==> config.mk <==
export PLATFORM = asap7
export DESIGN_NAME = ws2812_multi_driver
export DESIGN_NICKNAME = d
export VERILOG_FILES = /design/src/rtl/ws2812_multi_driver_pkg.sv /design/src/rtl/ws2812_bit_timer.sv /design/src/rtl/ws2812_multi_driver.sv
export SDC_FILE = /design/constraint.sdc
export NUM_CORES = 1
export LEC_CHECK = 0
export ABC_AREA = 1
export BUFFER_PORTS_ARGS = -buffer_cell BUFx2_ASAP7_75t_R
export CORE_ASPECT_RATIO = 0.6
export CORE_MARGIN = 2
export CORE_UTILIZATION = 55
export CORNER = BC
export CTS_BUF_LIST = BUFx8_ASAP7_75t_R
export DETAILED_ROUTE_END_ITERATION = 8
export PLACE_DENSITY = 0.82
export SLEW_MARGIN = 20
export SYNTH_ARGS = -nofsm -noshare
export SYNTH_HDL_FRONTEND = slang
export SYNTH_HIERARCHICAL = 1
export SYNTH_MINIMUM_KEEP_SIZE = 0
export SYNTH_SLANG_ARGS = --single-unit
==> constraint.sdc <==
# times in ps, capacitances in fF
create_clock -name clk -period 450 [get_ports clk]
set_input_delay 45 -clock clk [delete_from_list [all_inputs] [get_ports clk]]
set_output_delay 45 -clock clk [all_outputs]
set_load 3 [all_outputs]
==> src/rtl/ws2812_multi_driver_pkg.sv <==
// Shared definitions for the multi-channel WS2812 driver: FSM states, GRB byte
// offsets within an LED, and default bit timing for a 10 MHz clock.
package ws2812_multi_driver_pkg;

    typedef enum logic [2:0] {
        ST_IDLE,
        ST_LOAD,
        ST_HIGH,
        ST_LOW,
        ST_LATCH
    } state_e;

    // Byte order inside one LED as the strip expects it on the wire.
    localparam int OFS_G         = 0;
    localparam int OFS_R         = 1;
    localparam int OFS_B         = 2;
    localparam int BYTES_PER_LED = 3;

    localparam int DEF_T0H    = 4;
    localparam int DEF_T1H    = 8;
    localparam int DEF_TBIT   = 13;
    localparam int DEF_TRESET = 500;

endpackage

==> src/rtl/ws2812_bit_timer.sv <==
// Shared bit-period counter for all channels; flags the end of a short high,
// the end of a long high and the end of the full bit period.
module ws2812_bit_timer #(
    parameter int T0H  = 4,
    parameter int T1H  = 8,
    parameter int TBIT = 13
) (
    input  logic clk,
    input  logic rst_n,
    input  logic run,
    output logic hi0_end,
    output logic hi1_end,
    output logic bit_end
);

    localparam int CW = (TBIT > 1) ? $clog2(TBIT) : 1;

    logic [CW-1:0] cnt;

    assign hi0_end = run && (cnt == CW'(T0H - 1));
    assign hi1_end = run && (cnt == CW'(T1H - 1));
    assign bit_end = run && (cnt == CW'(TBIT - 1));

    // Restarts at every bit boundary, so it never wraps inside a bit.
    always_ff @(posedge clk or negedge rst_n) begin
        if (!rst_n) begin
            cnt <= '0;
        end else if (!run || bit_end) begin
            cnt <= '0;
        end else begin
            cnt <= cnt + 1'b1;
        end
    end

endmodule

==> src/rtl/ws2812_multi_driver.sv <==
// Multi-channel WS2812 strip driver: byte-addressed GRB frame buffer, all
// channels shifted out in parallel MSB first, followed by a latch gap.
module ws2812_multi_driver
    import ws2812_multi_driver_pkg::*;
#(
    parameter int CHANNELS = 2,
    parameter int LED_CNT  = 11,
    parameter int T0H      = DEF_T0H,
    parameter int T1H      = DEF_T1H,
    parameter int TBIT     = DEF_TBIT,
    parameter int TRESET   = DEF_TRESET,
    parameter int AW       = $clog2(CHANNELS * LED_CNT * 3)
) (
    input  logic                clk,
    input  logic                rst_n,
    input  logic                wr_en,
    input  logic [AW-1:0]       wr_addr,
    input  logic [7:0]          wr_data,
    output logic                wr_err,
    input  logic                start,
    output logic                busy,
    output logic                done,
    output logic [CHANNELS-1:0] led_o
);

    localparam int BYTES_PER_CH = LED_CNT * BYTES_PER_LED;
    localparam int DEPTH        = CHANNELS * BYTES_PER_CH;
    localparam int AW1          = AW + 1;
    localparam int LW           = (LED_CNT > 1) ? $clog2(LED_CNT) : 1;
    localparam int LTW          = $clog2(TRESET + 1);

    localparam logic [AW:0]     DEPTH_V  = AW1'(DEPTH);
    localparam logic [LW-1:0]   LAST_LED = LW'(LED_CNT - 1);
    localparam logic [LTW-1:0]  LAT_LAST = LTW'(TRESET - 1);
    localparam logic [1:0]      COL_G    = 2'(OFS_G);
    localparam logic [1:0]      COL_R    = 2'(OFS_R);
    localparam logic [1:0]      COL_B    = 2'(OFS_B);

    state_e         state, state_nxt;
    logic [7:0]     mem   [DEPTH];
    logic [7:0]     shreg [CHANNELS];
    logic [LW-1:0]  led_idx;
    logic [1:0]     col;
    logic [2:0]     bit_idx;
    logic [LTW-1:0] lat_cnt;
    logic [AW-1:0]  boff;

    logic run, hi0_end, hi1_end, bit_end;
    logic wr_ok, start_ok, last_byte, lat_end, next_bit;

    assign wr_ok     = wr_en && (state == ST_IDLE) && ({1'b0, wr_addr} < DEPTH_V);
    assign start_ok  = start && (state == ST_IDLE);
    assign last_byte = (led_idx == LAST_LED) && (col == COL_B);
    assign lat_end   = (state == ST_LATCH) && (lat_cnt == LAT_LAST);
    assign run       = (state == ST_HIGH) || (state == ST_LOW);
    assign next_bit  = (state == ST_LOW) && bit_end && (bit_idx != 3'd0);
    assign boff      = AW'(led_idx) * AW'(BYTES_PER_LED) + AW'(col);

    ws2812_bit_timer #(
        .T0H  (T0H),
        .T1H  (T1H),
        .TBIT (TBIT)
    ) u_bit_timer (
        .clk     (clk),
        .rst_n   (rst_n),
        .run     (run),
        .hi0_end (hi0_end),
        .hi1_end (hi1_end),
        .bit_end (bit_end)
    );

    // Frame buffer is deliberately not reset; software rewrites it before use.
    always_ff @(posedge clk) begin
        if (wr_ok) begin
            mem[wr_addr] <= wr_data;
        end
    end

    always_ff @(posedge clk or negedge rst_n) begin
        if (!rst_n) begin
            state <= ST_IDLE;
        end else begin
            state <= state_nxt;
        end
    end

    always_comb begin
        state_nxt = state;
        case (state)
            ST_IDLE:  if (start) state_nxt = ST_LOAD;
            ST_LOAD:  state_nxt = ST_HIGH;
            ST_HIGH:  if (hi1_end) state_nxt = ST_LOW;
            ST_LOW: begin
                if (bit_end) begin
                    if (bit_idx != 3'd0) begin
                        state_nxt = ST_HIGH;
                    end else if (last_byte) begin
                        state_nxt = ST_LATCH;
                    end else begin
                        state_nxt = ST_LOAD;
                    end
                end
            end
            ST_LATCH: if (lat_end) state_nxt = ST_IDLE;
            default:  state_nxt = ST_IDLE;
        endcase
    end

    always_ff @(posedge clk or negedge rst_n) begin
        if (!rst_n) begin
            busy    <= 1'b0;
            done    <= 1'b0;
            wr_err  <= 1'b0;
            led_idx <= '0;
            col     <= COL_G;
            bit_idx <= 3'd0;
            lat_cnt <= '0;
        end else begin
            wr_err  <= wr_en && !wr_ok;
            done    <= lat_end;
            lat_cnt <= (state == ST_LATCH) ? lat_cnt + 1'b1 : '0;

            if (start_ok) begin
                busy <= 1'b1;
            end else if (lat_end) begin
                busy <= 1'b0;
            end

            if (state == ST_IDLE) begin
                led_idx <= '0;
                col     <= COL_G;
            end

            // bit_idx wraps after bit 0 but the next LOAD reloads it anyway.
            if (state == ST_LOAD) begin
                bit_idx <= 3'd7;
            end else if (state == ST_LOW && bit_end) begin
                bit_idx <= bit_idx - 1'b1;
                if (bit_idx == 3'd0) begin
                    if (col == COL_B) begin
                        col     <= COL_G;
                        led_idx <= led_idx + 1'b1;
                    end else begin
                        col <= (col == COL_G) ? COL_R : COL_B;
                    end
                end
            end
        end
    end

    // Every line rises together at bit start; a 0-bit line drops at the short
    // mark, all lines drop at the long mark.
    always_ff @(posedge clk or negedge rst_n) begin
        if (!rst_n) begin
            led_o <= '0;
            for (int c = 0; c < CHANNELS; c++) begin
                shreg[c] <= '0;
            end
        end else begin
            for (int c = 0; c < CHANNELS; c++) begin
                if (state == ST_LOAD) begin
                    shreg[c] <= mem[AW'(c * BYTES_PER_CH) + boff];
                    led_o[c] <= 1'b1;
                end else if (next_bit) begin
                    shreg[c] <= {shreg[c][6:0], 1'b0};
                    led_o[c] <= 1'b1;
                end else if (state == ST_HIGH && (hi1_end || (hi0_end && !shreg[c][7]))) begin
                    led_o[c] <= 1'b0;
                end
            end
        end
    end

endmodule
### After elaboration in Yosys (flattened, before gate mapping)

Memories as Yosys holds them, arrays and structs flattened.
Index checks and enable logic that the tools add are counted.
Widths: inputs -> output; s select.

* bits in registers: 46
* RAM bits: 528
* bits of input ports: 19
* output and inout port bits: 5
* logic and storage cells: 105
* memories kept: 1

* add/subtract/negate cells: 6
* multipliers: 1
* $lt $le $gt $ge: 1
* equality and inequality tests: 14
* multiplexer cells: 36
* reductions and logical operators: 33

Memories
* mem: depth 66, bits a word 8, read ports 2, clocked after memory_dff 0, wr ports 1, RTL line ws2812_multi_driver.sv:40 `logic [7:0] mem [DEPTH];`

Operators with widths (count)
* $mux 8: 4
* $mux 3: 8
* $mux 4: 6
* $logic_and 1x1->1: 15
* $pmux 3 s5: 1
* $mux 2: 6
* $mux 1: 10
* $add 9x1->9 const B: 1
* $eq 9x9->1 const B: 1
* $mux 9: 1
* $reduce_bool 3->1: 3
* $add 4x1->4 const B: 2
* $eq 4x4->1 const B: 2
* $ne 2x2->1 const B: 4
* $add 6x2->7: 1
* $add 6x7->7 const A: 1
* $lt 7x7->1 const B: 1
* $eq 3x2->1 const B: 2
* $logic_not 3->1: 2
* $mul 4x2->6 const B: 1
* $reduce_bool 2->1: 3
* $eq 4x2->1 const B: 1
* $eq 4x3->1 const B: 1
* $logic_not 1->1: 4
* other kinds (7): 10

### Logic depth before layout (Yosys ltp)

Gate-level depths: netlist of run 1.

* depth in word-level cells: 9
* gate-level depth with buffers: 18

### By module

Netlist of run 1, hierarchy kept.

Modules (own cells, without submodules)
* ws2812_multi_driver: times used 1, cells an instance 3747, area an instance 469.563 um^2, sequential area each 169.886 um^2
* ws2812_bit_timer: times used 1, cells an instance 25, area an instance 3.558 um^2, sequential area each 1.516 um^2

### Worst setup path after synthesis of run 1

OpenSTA, ideal clock, no wires.

* kind: register to register
* from: register led_idx[0]
* to: register shreg[3] (netlist bit)
* setup time: 15.0 ps
* arrival: 411.8 ps
* path slack: 23.2 ps
* stages on the path, launching flop included: 19
* path buffers: 3
* cell sequence: DFFASRHQNx1 > BUFx4f > INVx1 > FAx1 > INVx1 > NAND2x1 > INVx1 > FAx1 > BUFx2 > NOR2x1 > INVx2 > AOI21x1 > OAI21x1 > NAND2x2 > BUFx4f > NOR2x1 > AOI21x1 > AOI21x1 > OAI21x1

* longest elaborated chain between the ends: 5

RTL lines
* start: declaration: RTL line ws2812_multi_driver.sv:42 `logic [LW-1:0] led_idx;`
* start signal: assignment: RTL line ws2812_multi_driver.sv:142 `led_idx <= led_idx + 1'b1;`
* $mul 4x2->6: RTL line ws2812_multi_driver.sv:57 `assign boff = AW'(led_idx) * AW'(BYTES_PER_LED) + AW'(col);`
* $add 6x2->7: RTL line ws2812_multi_driver.sv:57
* $add 6x7->7: RTL line ws2812_multi_driver.sv:162 `shreg[c] <= mem[AW'(c * BYTES_PER_CH) + boff];`
* $mem_v2 66x8
* $mux 8: RTL line ws2812_multi_driver.sv:161 `if (state == ST_LOAD) begin`
* end signal: indexed assignment: RTL line ws2812_multi_driver.sv:162
* end signal: indexed assignment: RTL line ws2812_multi_driver.sv:165 `shreg[c] <= {shreg[c][6:0], 1'b0};`
* end: declaration: RTL line ws2812_multi_driver.sv:41 `logic [7:0] shreg [CHANNELS];`

Every way passes these cells.
A chain may end at the register's enable or synchronous reset.

### Worst setup path after layout of run 1

* from: register led_idx[0]
* to: register shreg[9] (netlist bit)

* longest elaborated chain between the ends: 4

RTL lines (RTL line)
* $mul 4x2->6: ws2812_multi_driver.sv:57
* $add 6x2->7: ws2812_multi_driver.sv:57
* $mem_v2 66x8
* $mux 8: ws2812_multi_driver.sv:161

Every way passes these cells.

==> results of run 1 <==
-- kinds of logic after synthesis --
| family | share of synthesized area (%) |
|---|---|
| other cells | 0.0185 |
| fa+ha+maj | 0.0863 |
| xor+xnor | 0.305 |
| buf+inv | 7.27 |
| compound gates | 30.9 |
| flops | 36.2 |
| simple gates | 25.2 |
-- area by class of cell --
cell class	count	area (um2)
Tie cell	46	2.01
Clock inverter	37	2.10
Tap cell	208	6.07
Clock buffer	70	12.2
Inverter	243	10.9
Timing Repair Buffer	90	8.63
Sequential cell	574	171
Fill cell	4136	366
Multi-Input combinational cell	2659	267
-- sequential cells by signal (all words and copies together) (netlist names), 2 cells and up --
register and cells:
bit_idx 3, col 2, lat_cnt 9, u_bit_timer/cnt 4
shreg 16, led_idx 4, mem 528, led_o 2
state 3
-- critical path, delay by kind of cell, from the launching register on --
family,cells,cell delay [ps]
compound gates,4,49
simple gates,5,77
fa+ha+maj,2,79
buf+inv,6,152
flops,1,43
-- metal layers --
| metal | wire length (um) | part of all wire, % | vias up | global-route usage [%] |
|---|---|---|---|---|
| M1 | - | - | 12300 | - |
| M2 | 4210 | 38 | 17900 | 30.6 |
| M3 | 4460 | 40 | 2895 | 19.1 |
| M4 | 2350 | 21 | 160 | 6.88 |
| M5 | 153 | 1.4 | 6 | 1.26 |
| M6 | 6 | 0.054 | 0 | 0 |
| M7 | 0 | 0 | - | 0 |
-- where the power goes --
| group | internal, W | switching (W) | leakage [nW] |
|---|---|---|---|
| clock network | 0.000726 | 0.000721 | 11.8 |
| logic | 0.000289 | 0.000361 | 225 |
| registers | 0.00213 | 0.000122 | 72.7 |
-- worst paths after layout --
check / start / endpoint / cells past startpoint
min reg2reg: col[1]$_DFF_PN0_ / col[0]$_DFF_PN0_ / 1
min in group asynchronous: rst_n / state[2]$_DFFE_PN0P_ / 2
min: wr_en / wr_err$_DFF_PN0_ / 4
max in group asynchronous: rst_n / shreg[9]$_DFFE_PN0P_ / 2
max: led_idx[0]$_DFF_PN0_ / shreg[9]$_DFFE_PN0P_ / 17
max reg2reg: led_idx[0]$_DFF_PN0_ / shreg[9]$_DFFE_PN0P_ / 17
-- stage by stage --
step                      util, %  setup WS (ps)  total power [W]
after floorplan                 -           23.2          0.00286
after global placement       55.0           7.29          0.00294
after detailed placement     55.0           2.77          0.00295
after CTS                    56.8           24.0          0.00433
after global routing         56.8           1.53          0.00444
final                        56.8           15.5          0.00435
-- placed cells by master, fill, tap and decap left out, types with 57 or more instances in the layout --
cell	Yosys	final
OA21x2_ASAP7_75t_R	60	60
NOR2x1_ASAP7_75t_R	804	803
INVx1_ASAP7_75t_R	231	249
BUFx8_ASAP7_75t_R	0	70
NOR2x2_ASAP7_75t_R	58	59
OAI21x1_ASAP7_75t_R	303	303
AND3x1_ASAP7_75t_R	103	103
DFFHQNx1_ASAP7_75t_R	528	528
AOI21x1_ASAP7_75t_R	163	163
NAND2x1_ASAP7_75t_R	217	216
AOI211x1_ASAP7_75t_R	137	137
AND2x2_ASAP7_75t_R	57	57
AO21x1_ASAP7_75t_R	661	661
-- what timing repair did --
item                                    in CTS  in global routing
gates resized for setup                      0                  0
setup buffers                                1                  0
hold endpoints to repair                     6                  0
hold buffers                                 5                  0
endpoints found under the setup margin       2                  0
==> results.md, run 1 <==
Yosys:
- The flip-flop and latch count after synthesis is 574.
- In this run the biggest area consumer among cell types represents 32.5% of the synthesized area.
- A synthesized cell averages 0.125 um2.
- The most instantiated flip-flop cell in the synthesis netlist is DFFHQNx1_ASAP7_75t_R.
- Sequential cells were found to cover 36.2% of the synthesized design area.
- In the synthesized netlist, the cells that appear most often are NOR2x1_ASAP7_75t_R (804), AO21x1_ASAP7_75t_R (661), DFFHQNx1_ASAP7_75t_R (528).
- During synthesis, Yosys emitted a total of 33 warnings.
- The largest total area in the synthesized netlist belongs to DFFHQNx1_ASAP7_75t_R.
- The number of distinct library cells after synthesis is 42.
- In the synthesized netlist the async set-or-reset flop fraction comes to 8.01%.
- Sorting the synthesized cells by area gives the leading types as DFFHQNx1_ASAP7_75t_R (33%), NOR2x1_ASAP7_75t_R (15%), AO21x1_ASAP7_75t_R (12%).
- The most used standard cell by instance count after synthesis is NOR2x1_ASAP7_75t_R.
- The total standard cell area after synthesis is 473 um2.
- The synthesized netlist cell count is approximately 3,800.

Finish:
- The repair_antennas step left the layout with diodes totalling 0.
- The filler-free cell count of the finished design is 3,927.
- The post-route cell area is 481 um2.
- Of the cells placed in the final design, the portion with a size suffix greater than 1 is between 10 and 15%.
- The net count of the finished layout is 3,694.
- The synthesis-to-finish area growth is 1.64%.

STA:
- The smallest hold slack is a little under 8 ps.
- Setup violations remaining at the end of the flow were counted as 0.
- The final critical path takes up 96.5% of the cycle.
- The final hold violation count is 0.
- Headroom to the max-slew limit came out at between 10% and 20%.
- The final total negative setup slack is 0 ps.
- The measured slew at the worst slew-check pin is 287 ps.
- The largest clock skew in the final design is 5.52 ps.
- Setup repair after global routing left no endpoint under its margin.
- The clock period could shrink to between 400 and 500 ps.
- Timing would allow up to 2300 MHz.
- The number of max-slew violations in the final report is 0.

Route:
- After detailed routing, the average wire length per cell comes to 2.85 um.
- In the routed layout, each cell is associated on average with a via count of 8.46.
- The number of DRC violations after detailed routing is 0.
- The count of antenna-violating nets left after detailed routing is 0.
- The detailed-route via count is 33,200.
- The detailed-route wire length is between 10 and 15 mm.
- The first detailed-routing pass ran for 4 iterations.
- In this run, the number of DRC markers left after iteration 0 of detailed routing was 821.

Global route:
- The pin count of the biggest net entering global routing is 82.
- Summed over all layers, the global routing overflow is 0.
- The first-pass GRT wire length is 16.5 mm.
- The overall routing resource usage is 11.7%.
- The number of global-route vias before repair is 27,700.

CTS:
- The library cell used as clock root buffer is BUFx8_ASAP7_75t_R.
- CTS built an H-tree with a depth of 2.
- The clock latency on the worst-skew pair is 73 ps.
- The TritonCTS sink count is 574.
- TritonCTS built the clock tree.
- Clock-pin slew was measured on the worst setup and hold paths at 14 ps.
- The total clock buffers created by CTS is 59.
- The maximum clock insertion buffer count is 3.

Placement:
- The half-perimeter wire length of the detailed placement result is 7.61 mm.
- In this run the tool buffered the top-level ports with 23 buffer cells.
- Counting tap cells, the placed design contains a total of 3,814 instances.
- In this run the cell area measured after placement is between 400 and 500 um2.
- The final weighted congestion in routability-driven placement is between 0.6 and 0.7.

Setup path:
- Data on the critical path is required at its endpoint by 508 ps.
- The element type at the critical path start is a register.
- Of all nets on the critical path, the largest fanout is 19.
- The worst reg-to-reg setup slack is 16 ps.
- The element type at the critical path end is a register.
- The worst path arrival time is slightly below 500 ps.
- The cell with the biggest individual delay on the critical path is FAx1_ASAP7_75t_R.
- In this design, the stage delay of the slowest critical-path cell is 48 ps.
- Walking the worst path, the cells encountered are INVx1 > FAx1 > INVx1 > NAND2x1 > INVx1 > FAx1 > INVx1 > NOR2x1 > NOR2x2 > BUFx3 > INVx5 > OAI21x1 > OAI21x1 > NOR2x1 > OAI21x1 > NOR2x1 > OAI21x1.
- The start-to-end type of the worst setup path is register to register.

Die:
- The horizontal extent of the die is 41.9 um.
- In this run the count of I/O pins placed on the die edge is 24.
- After floorplanning, the core was sized to cover 847 um2.
- In this run the vertical extent of the chip is 26.7 um.
- The initial core utilization is 55.9%.
- The area of the die is approximately 1100 um2.
- The total number of placement rows is between 80 and 90.

Pwr:
- For this design the ratio of total power to cell area is between 9000 and 10,000 nW/um2.
- The analysis attributes to cell leakage a power of 310 nW.
- VDD sags by at most 0.00541 V.

Run status:
- The flow ran to the end, and the final reports show no timing, DRC or antenna violations.

Worst hold path:
- The worst hold path belongs to the class input pin to register.

Run:
- The tool flagged a number of max-cap violations equal to 0.
Note: power is estimated with default switching activity, not from simulation.
==> run 2: changes to the inputs <==
--- a/config.mk
+++ b/config.mk
@@ -14,7 +14,7 @@
 export CTS_BUF_LIST = BUFx8_ASAP7_75t_R
 export DETAILED_ROUTE_END_ITERATION = 8
 export PLACE_DENSITY = 0.82
-export SLEW_MARGIN = 20
+export REMOVE_ABC_BUFFERS = 1
 export SYNTH_ARGS = -nofsm -noshare
 export SYNTH_HDL_FRONTEND = slang
 export SYNTH_HIERARCHICAL = 1
==> constraint.sdc (replaced) <==
# times in ps, capacitances in fF
create_clock -name clk -period 450 [get_ports clk]
set_input_delay 67.5 -clock clk [delete_from_list [all_inputs] [get_ports clk]]
set_output_delay 67.5 -clock clk [all_outputs]
set_load 3 [all_outputs]
==> results.md, run 2 (synthesis results as in run 1) <==
Setup path:
- The cell with the biggest individual delay on the critical path is AOI211x1_ASAP7_75t_R.
- The critical path goes through BUFx3 > XOR2x2 > BUFx24 > AOI211x1 > NOR3x1 > OAI21x1 > OAI21x1 > OAI21x1 > NOR2x1 > OAI21x1.
- Data on the critical path is required at its endpoint by 517 ps.
- The worst setup path is of the register to register kind.
- The maximum net fanout on the critical path is 127.
- STA classifies the critical path startpoint as a register.
- The largest incremental delay on the critical path is between 90 and 100 ps.
- In this design, the critical path's most frequently occurring cell is OAI21x1_ASAP7_75t_R.
- At the worst endpoint, the arrival time is between 500 and 600 ps.
- The worst setup path is captured at a register.

Route:
- The detailed-route via count is 33,200.
- The number of DRC violations after detailed routing is 0.
- The M4 wire length is roughly 2.3 mm.
- After detailed routing, the wire length on M2 is 4.28 mm.
- The routed length on M3 is 4.71 mm.
- In this run the remaining antenna-violating nets after routing total 0.
- Dividing the detail-routed wire length by the instance count gives 2.91 um.
- The pre-antenna-repair detailed-routing pass consisted of 4 iterations.
- The number of DRC markers after the initial detailed-route iteration is 906.
- Wires add up to roughly 11 mm.
- The vias per cell is 8.46.

Die:
- 24 I/O pins were placed.
- Once the floorplan was initialized, standard cells occupied 55.9% of the core.
- The die is 26.7 um tall.
- The total number of placement rows is 83.
- The die is 41.9 um wide.
- The area of the die is 1120 um2.
- The core outline area is 847 um2.

Pwr:
- Dividing total power by cell area gives a power density of 9060 nW/um2.
- Of the total power, registers draw 51.6%.
- The internal power contribution is ~0.0032 W.
- The net switching power figure is 0.00120 W.
- The relative contribution of the clock network to total power is ~34%.
- Net switching is ~28% of the power.
- The worst-case vdd ir drop is 0.00435 V.
- The cell leakage power is 312 nW.
- After layout, the design draws a total of 0.00437 W.
- The logic gate share of total power is 14.9%.

STA:
- The measured slew at the worst slew-check pin is 436 ps.
- The largest clock skew in the final design is approximately 7.3 ps.
- After layout, the worst path uses 105% of the clock period.
- The number of max-slew violations in the final report is 98.
- The final worst-path setup slack is -20.9 ps.
- The headroom to the max-slew limit is -36.1%.
- The total setup violations reported at the end of the flow is 2.
- The final hold violation count was 0.
- For the finished layout, the period the worst path requires is 471 ps.
- Timing would allow up to 2120 MHz.
- Setup repair after global routing left no endpoint under its margin.

Placement:
- Detailed placement ended at an HPWL of slightly below 8 mm.
- The final weighted congestion in routability-driven placement is 0.634.
- During placement, the flow inserted port buffers numbering 23.

Finish:
- The area growth from synthesis to layout is 1.89%.
- The largest registers in the layout are mem (528), shreg (16), lat_cnt (9).
- In the layout the commonest cells are NOR2x1_ASAP7_75t_R (803), AO21x1_ASAP7_75t_R (661), DFFHQNx1_ASAP7_75t_R (528).
- For this run, the share of the core covered by cells in the final layout is between 50% and 60%.
- Counting flops per register, the top entry is mem.
- The layout has 4,078 filler cells.
- The flip-flop count of the largest register after layout is between 500 and 600.
- The leading cell type in the layout, fill and taps excluded is NOR2x1_ASAP7_75t_R.
- The total inserted antenna cells is 0.
- The fraction of final layout cells with drive strength greater than 1 is between 10 and 15%.
- The net count reported at finish is 3,696.

CTS:
- CTS saw roughly 570 sinks.
- The clock passes through at most 3 buffers.
- The H-tree depth is 2.
- The CTS clock-pin slew for the worst setup and hold paths is 13 ps.
- The clock latency on the worst-skew pair is ~75 ps.
- The number of resized instances in the post-cts repair step is 0.
- The cell sitting at the root of the clock tree is a BUFx8_ASAP7_75t_R.
- Counting the buffers created by CTS gives between 50 and 60.
- The TritonCTS clock tree is built.

Global route:
- The first global-routing pass estimated 16.9 mm of wire.
- Entering global routing, the biggest net connects roughly 130 pins.
- In the global route stage, overall resource usage came out at 12.0%.
- The number of global-route vias before repair is 28,300.
- The remaining global-route overflow is 0.

Run status:
- The final reports fail on max-slew violations, negative setup slack.
- The run finished, with violations left.

Run:
- The number of max-cap violations is 0.

Worst hold path:
- The tightest min-delay check is of the input pin to register type.
-- run 2: power groups by stage --
stage          Clock [W]  Sequential (W)  Combinational, W
4_1_cts          0.00146         0.00225          0.000644
6_report         0.00146         0.00225          0.000651
2_1_floorplan          0         0.00230          0.000538
3_5_place_dp           0         0.00231          0.000642
5_1_grt          0.00152         0.00226          0.000675
3_3_place_gp           0         0.00231          0.000634
-- run 2: through the flow --
step / TNS [ps] / setup WS, ps / std cells / cell area [um2] / hold slack [ps]
final: -22.8 / -20.9 / 3930 / 482 / 9.39
after global routing: 0 / 40.0 / 3930 / 482 / 4.45
after CTS: 0 / 4.42 / 3928 / 482 / 3.92
after detailed placement: 0 / 11.4 / 3819 / 467 / 41.0
after global placement: 0 / 15.5 / 3819 / 467 / 40.9
after floorplan: -22520 / -1670 / 3522 / 452 / 39.5
-- run 2: path summary, 6_finish.rpt --
| check | start | end | slack [ps] | cells past startpoint |
|---|---|---|---|---|
| worst max-delay path | col[0]$_DFF_PN0_ | shreg[14]$_DFFE_PN0P_ | -21 | 10 |
| worst min-delay path | start | busy$_DFFE_PN0P_ | 9 | 2 |
| worst max register to register | col[0]$_DFF_PN0_ | shreg[14]$_DFFE_PN0P_ | -21 | 10 |
| worst min register to register | lat_cnt[6]$_DFF_PN0_ | lat_cnt[6]$_DFF_PN0_ | 42 | 1 |
| max in group asynchronous | rst_n | shreg[10]$_DFFE_PN0P_ | 380 | 1 |
| min in group asynchronous | rst_n | wr_err$_DFF_PN0_ | 20 | 1 |
-- run 2: cell type report --
cell class	count	area, um2	share of cell area (%)
clock buffer	72	12.6	2.61
clock inverter	36	2.16	0.448
inverter	243	10.9	2.27
multi-input combinational	2659	267	55.5
sequential	574	171	35.6
tap	208	6.07	1.26
tie	46	2.01	0.417
timing repair buffer	92	9.39	1.95
-- run 2: what timing repair did --
item	in CTS	in global routing
hold endpoints to repair	1	0
setup endpoints to repair	0	16
hold buffers	1	0
setup buffers	0	2
-- run 2: routing by layer --
layer | global-route usage (%) | vias to the layer above | part of all wire, %
M4 | 6.35 | 207 | 20
M6 | 0 | 0 | 0.061
M3 | 20.3 | 2765 | 41
M5 | 1.19 | 10 | 1.4
M7 | 0 | - | 0
M2 | 31.1 | 18000 | 37
M1 | - | 12300 | -
-- run 2: worst max-delay path: cells and delay by family, from the launching register on --
| family | cells | cell delay, ps |
|---|---|---|
| AOI/OAI and AO/OA | 5 | 143 |
| buffers and inverters | 2 | 54 |
| DFF | 1 | 47 |
| xor gates and xnor gates | 1 | 44 |
| and+or+nand+nor | 2 | 31 |
==> run 3: changes to the inputs <==
--- a/config.mk
+++ b/config.mk
@@ -14,6 +14,7 @@
 export CTS_BUF_LIST = BUFx8_ASAP7_75t_R
 export DETAILED_ROUTE_END_ITERATION = 8
 export PLACE_DENSITY = 0.82
+export RECOVER_POWER = 50
 export REMOVE_ABC_BUFFERS = 1
 export SYNTH_ARGS = -nofsm -noshare
 export SYNTH_HDL_FRONTEND = slang
==> results.md, run 3 (synthesis results as in run 1) <==
Run status:
- The run finished, with violations left.
- The final reports fail on max-slew violations, negative setup slack.

Placement:
- The half-perimeter wire length of the detailed placement result is 7.83 mm.
- After detailed placement, the total cell area comes to between 400 and 500 um2.
- Prior to clock tree synthesis, the placed netlist has a worst setup slack of 11.4 ps.
- During placement, the flow inserted port buffers numbering 23.
- The congestion estimate from routability-driven global placement came to 0.634.

Worst hold path:
- In this run the worst hold path is classified as input pin to register.

Setup path:
- Among cell families on the critical path, the largest total delay comes from compound AO/OA/AOI/OAI gates.
- By instance count, the cell type seen most on the critical path is OAI21x1_ASAP7_75t_R.
- In this run the worst path has a maximum fanout of 127.
- STA classifies the critical path endpoint as a register.
- The start-to-end type of the worst setup path is register to register.
- The required time of the critical path is 518 ps.
- The total buffers and inverters traversed by the critical path is 2.
- The largest incremental delay on the critical path is 98 ps.
- Walking the worst path, the cells encountered are BUFx3 > XOR2x2 > BUFx24 > AOI211x1 > NOR3x1 > OAI21x1 > OAI21x1 > OAI21x1 > NOR2x1 > OAI21x1.
- STA puts the critical path data arrival time at 557 ps.
- STA classifies the critical path startpoint as a register.
- For this design, the slowest cell found on the critical path is AOI211x1_ASAP7_75t_R.

CTS:
- After clock tree synthesis, the clock-pin slew on the worst setup and hold paths is roughly 13 ps.
- The clock latency on the worst-skew pair is roughly 76 ps.
- The TritonCTS sink count is 574.
- The TritonCTS clock tree is built.
- The number of resized instances in the post-cts repair step is 0.
- The library cell used as clock root buffer is BUFx8_ASAP7_75t_R.
- The maximum clock insertion buffer count is 3.
- The H-tree depth is 2.
- The number of clock buffers added by TritonCTS is 59.

Route:
- The first TritonRoute pass finished after 4 iterations.
- The first routing iteration left 862 violations.
- For this block, the routed nets add up to 11.4 mm of wire.
- The count of antenna-violating nets left after detailed routing is 0.
- The number of DRC violations after detailed routing is 0.
- After detailed routing, the number of vias per cell comes to 8.45.
- After detailed routing, the average wire length per cell comes to 2.91 um.
- Detailed routing inserted a total of 33,200 vias.

STA:
- The achievable frequency is 2040 MHz.
- Setup slack on the critical path of the routed design comes to -39.4 ps.
- Setup repair after global routing left no endpoint under its margin.
- Between clock sinks in the finished design, the worst skew comes to 8.06 ps.
- The total setup violations reported at the end of the flow is 10.
- Subtracting the final worst setup slack from the clock period gives approximately 490 ps.
- The final hold violation count was 0.
- The number of max-slew violations in the final report is 120.
- The post-route fraction of the period consumed by the critical path is 109%.
- The headroom to the max-slew limit is -50.4%.
- The measured slew at the worst slew-check pin is 481 ps.

Die:
- The number of primary I/O pins is 24.
- The core region is 847 um2.
- The area of the die is ~1100 um2.
- After floorplanning, the core was divided into between 80 and 90 placement rows.
- For this configuration, the core starts out at a cell density of 55.9%.
- The floorplan step set the die width to 41.9 um.
- The die height is 26.7 um.

Finish:
- Cells with a size suffix above 1 make up 10.2% of the layout.
- Leaving out fill and tap cells, the most frequent cells in the layout are NOR2x1_ASAP7_75t_R (831), AO21x1_ASAP7_75t_R (661), DFFHQNx1_ASAP7_75t_R (528).
- The synthesis-to-finish area growth is 1.53%.
- The flip-flop count of the largest register after layout is 528.
- The register name with the most flops is mem.
- The largest registers in the layout are mem (528), shreg (16), lat_cnt (9).
- The library cell used most frequently in the layout, excluding fill and tap cells, is NOR2x1_ASAP7_75t_R.
- After routing the design area is a little under 500 um2.
- The net count reported at finish is roughly 3,700.
- After filler insertion, the fill cell instance count of the layout stands at between 4,000 and 5,000.
- The total inserted antenna cells is 0.

Pwr:
- The worst-case vdd ir drop is ~0.0044 V.
- For this design the static power due to leakage is 311 nW.
- The ratio of total power to cell area is between 9000 and 10,000 nW/um2.

Global route:
- Summed over all layers, the global routing overflow is 0.
- The pin count of the biggest net entering global routing is roughly 130.
- The number of global-route vias before repair is 28,300.
- The overall routing resource usage is 12.0%.
- The first-pass GRT wire length is 16.9 mm.

Run:
- The tool flagged a number of max-cap violations equal to 0.
[run 3: cell count changes in the layout (fill, tap and decap cells not counted)]
cell	change
NOR2x1_ASAP7_75t_R	+28
NOR2x2_ASAP7_75t_R	-28
BUFx2_ASAP7_75t_R	+4
BUFx3_ASAP7_75t_R	-4
AND4x1_ASAP7_75t_R	+1
AND4x2_ASAP7_75t_R	-1
[run 3: area by class of cell]
class	instances	area [um2]	area share, %
Tie cell	46	2.01	0.419
Multi-Input combinational cell	2659	266	55.3
Clock buffer	72	12.6	2.62
Sequential cell	574	171	35.7
Clock inverter	36	2.16	0.449
Timing Repair Buffer	92	9.33	1.94
Inverter	243	10.9	2.28
Tap cell	208	6.07	1.26
[run 3: repair_timing]
item / in CTS / in global routing
setup buffers: 0 / 2
endpoints found under the hold margin: 1 / 0
hold buffers: 1 / 0
endpoints found under the setup margin: 0 / 16
[run 3: final timing paths]
| path | from | to | slack [ps] | depth (start not counted) |
|---|---|---|---|---|
| setup / recovery | col[0]$_DFF_PN0_ | shreg[14]$_DFFE_PN0P_ | -39 | 10 |
| hold / removal | start | busy$_DFFE_PN0P_ | 9 | 2 |
| setup reg to reg | col[0]$_DFF_PN0_ | shreg[14]$_DFFE_PN0P_ | -39 | 10 |
| hold reg to reg | lat_cnt[6]$_DFF_PN0_ | lat_cnt[6]$_DFF_PN0_ | 42 | 1 |
| max in group asynchronous | rst_n | shreg[10]$_DFFE_PN0P_ | 379 | 1 |
| min in group asynchronous | rst_n | wr_err$_DFF_PN0_ | 19 | 1 |
[run 3: worst register-to-register path, stage delays in order (launching register included)]
cell and delay [ps]:
DFFASRHQNx1_ASAP7_75t_R 47, BUFx3_ASAP7_75t_R 23, XOR2x2_ASAP7_75t_R 45, BUFx24_ASAP7_75t_R 34
AOI211x1_ASAP7_75t_R 251, NOR3x1_ASAP7_75t_R 21, OAI21x1_ASAP7_75t_R 14, OAI21x1_ASAP7_75t_R 18
OAI21x1_ASAP7_75t_R 11, NOR2x1_ASAP7_75t_R 12, OAI21x1_ASAP7_75t_R 7
[run 3: routing by layer]
| layer | track usage [%] | wire length [um] | up-vias | share of wire [%] |
|---|---|---|---|---|
| M7 | 0 | 0 | - | 0 |
| M6 | 0 | 14 | 0 | 0.12 |
| M5 | 1.19 | 159 | 12 | 1.4 |
| M4 | 6.35 | 2300 | 193 | 20 |
| M3 | 20.3 | 4710 | 2780 | 41 |
| M2 | 31.1 | 4260 | 17900 | 37 |
| M1 | - | - | 12300 | - |
[run 3: metrics by stage]
stage | power [W] | hold WS, ps | instances | utilization, % | setup TNS (ps)
detailed placement | 0.00295 | 41.0 | 3819 | 55.1 | 0
CTS | 0.00435 | 3.92 | 3928 | 56.9 | 0
global route | 0.00445 | 4.45 | 3930 | 56.7 | 0
floorplan | 0.00284 | 39.5 | 3522 | - | -22520
finish | 0.00436 | 9.00 | 3930 | 56.7 | -137
global placement | 0.00295 | 40.9 | 3819 | 55.1 | 0
[run 3: power by group]
| part | switching, W | internal (W) | total (W) |
|---|---|---|---|
| Combinational | 0.000360 | 0.000290 | 0.000650 |
| Clock | 0.000718 | 0.000746 | 0.00146 |
| Sequential | 0.000123 | 0.00213 | 0.00225 |
| Total | 0.00120 | 0.00316 | 0.00436 |
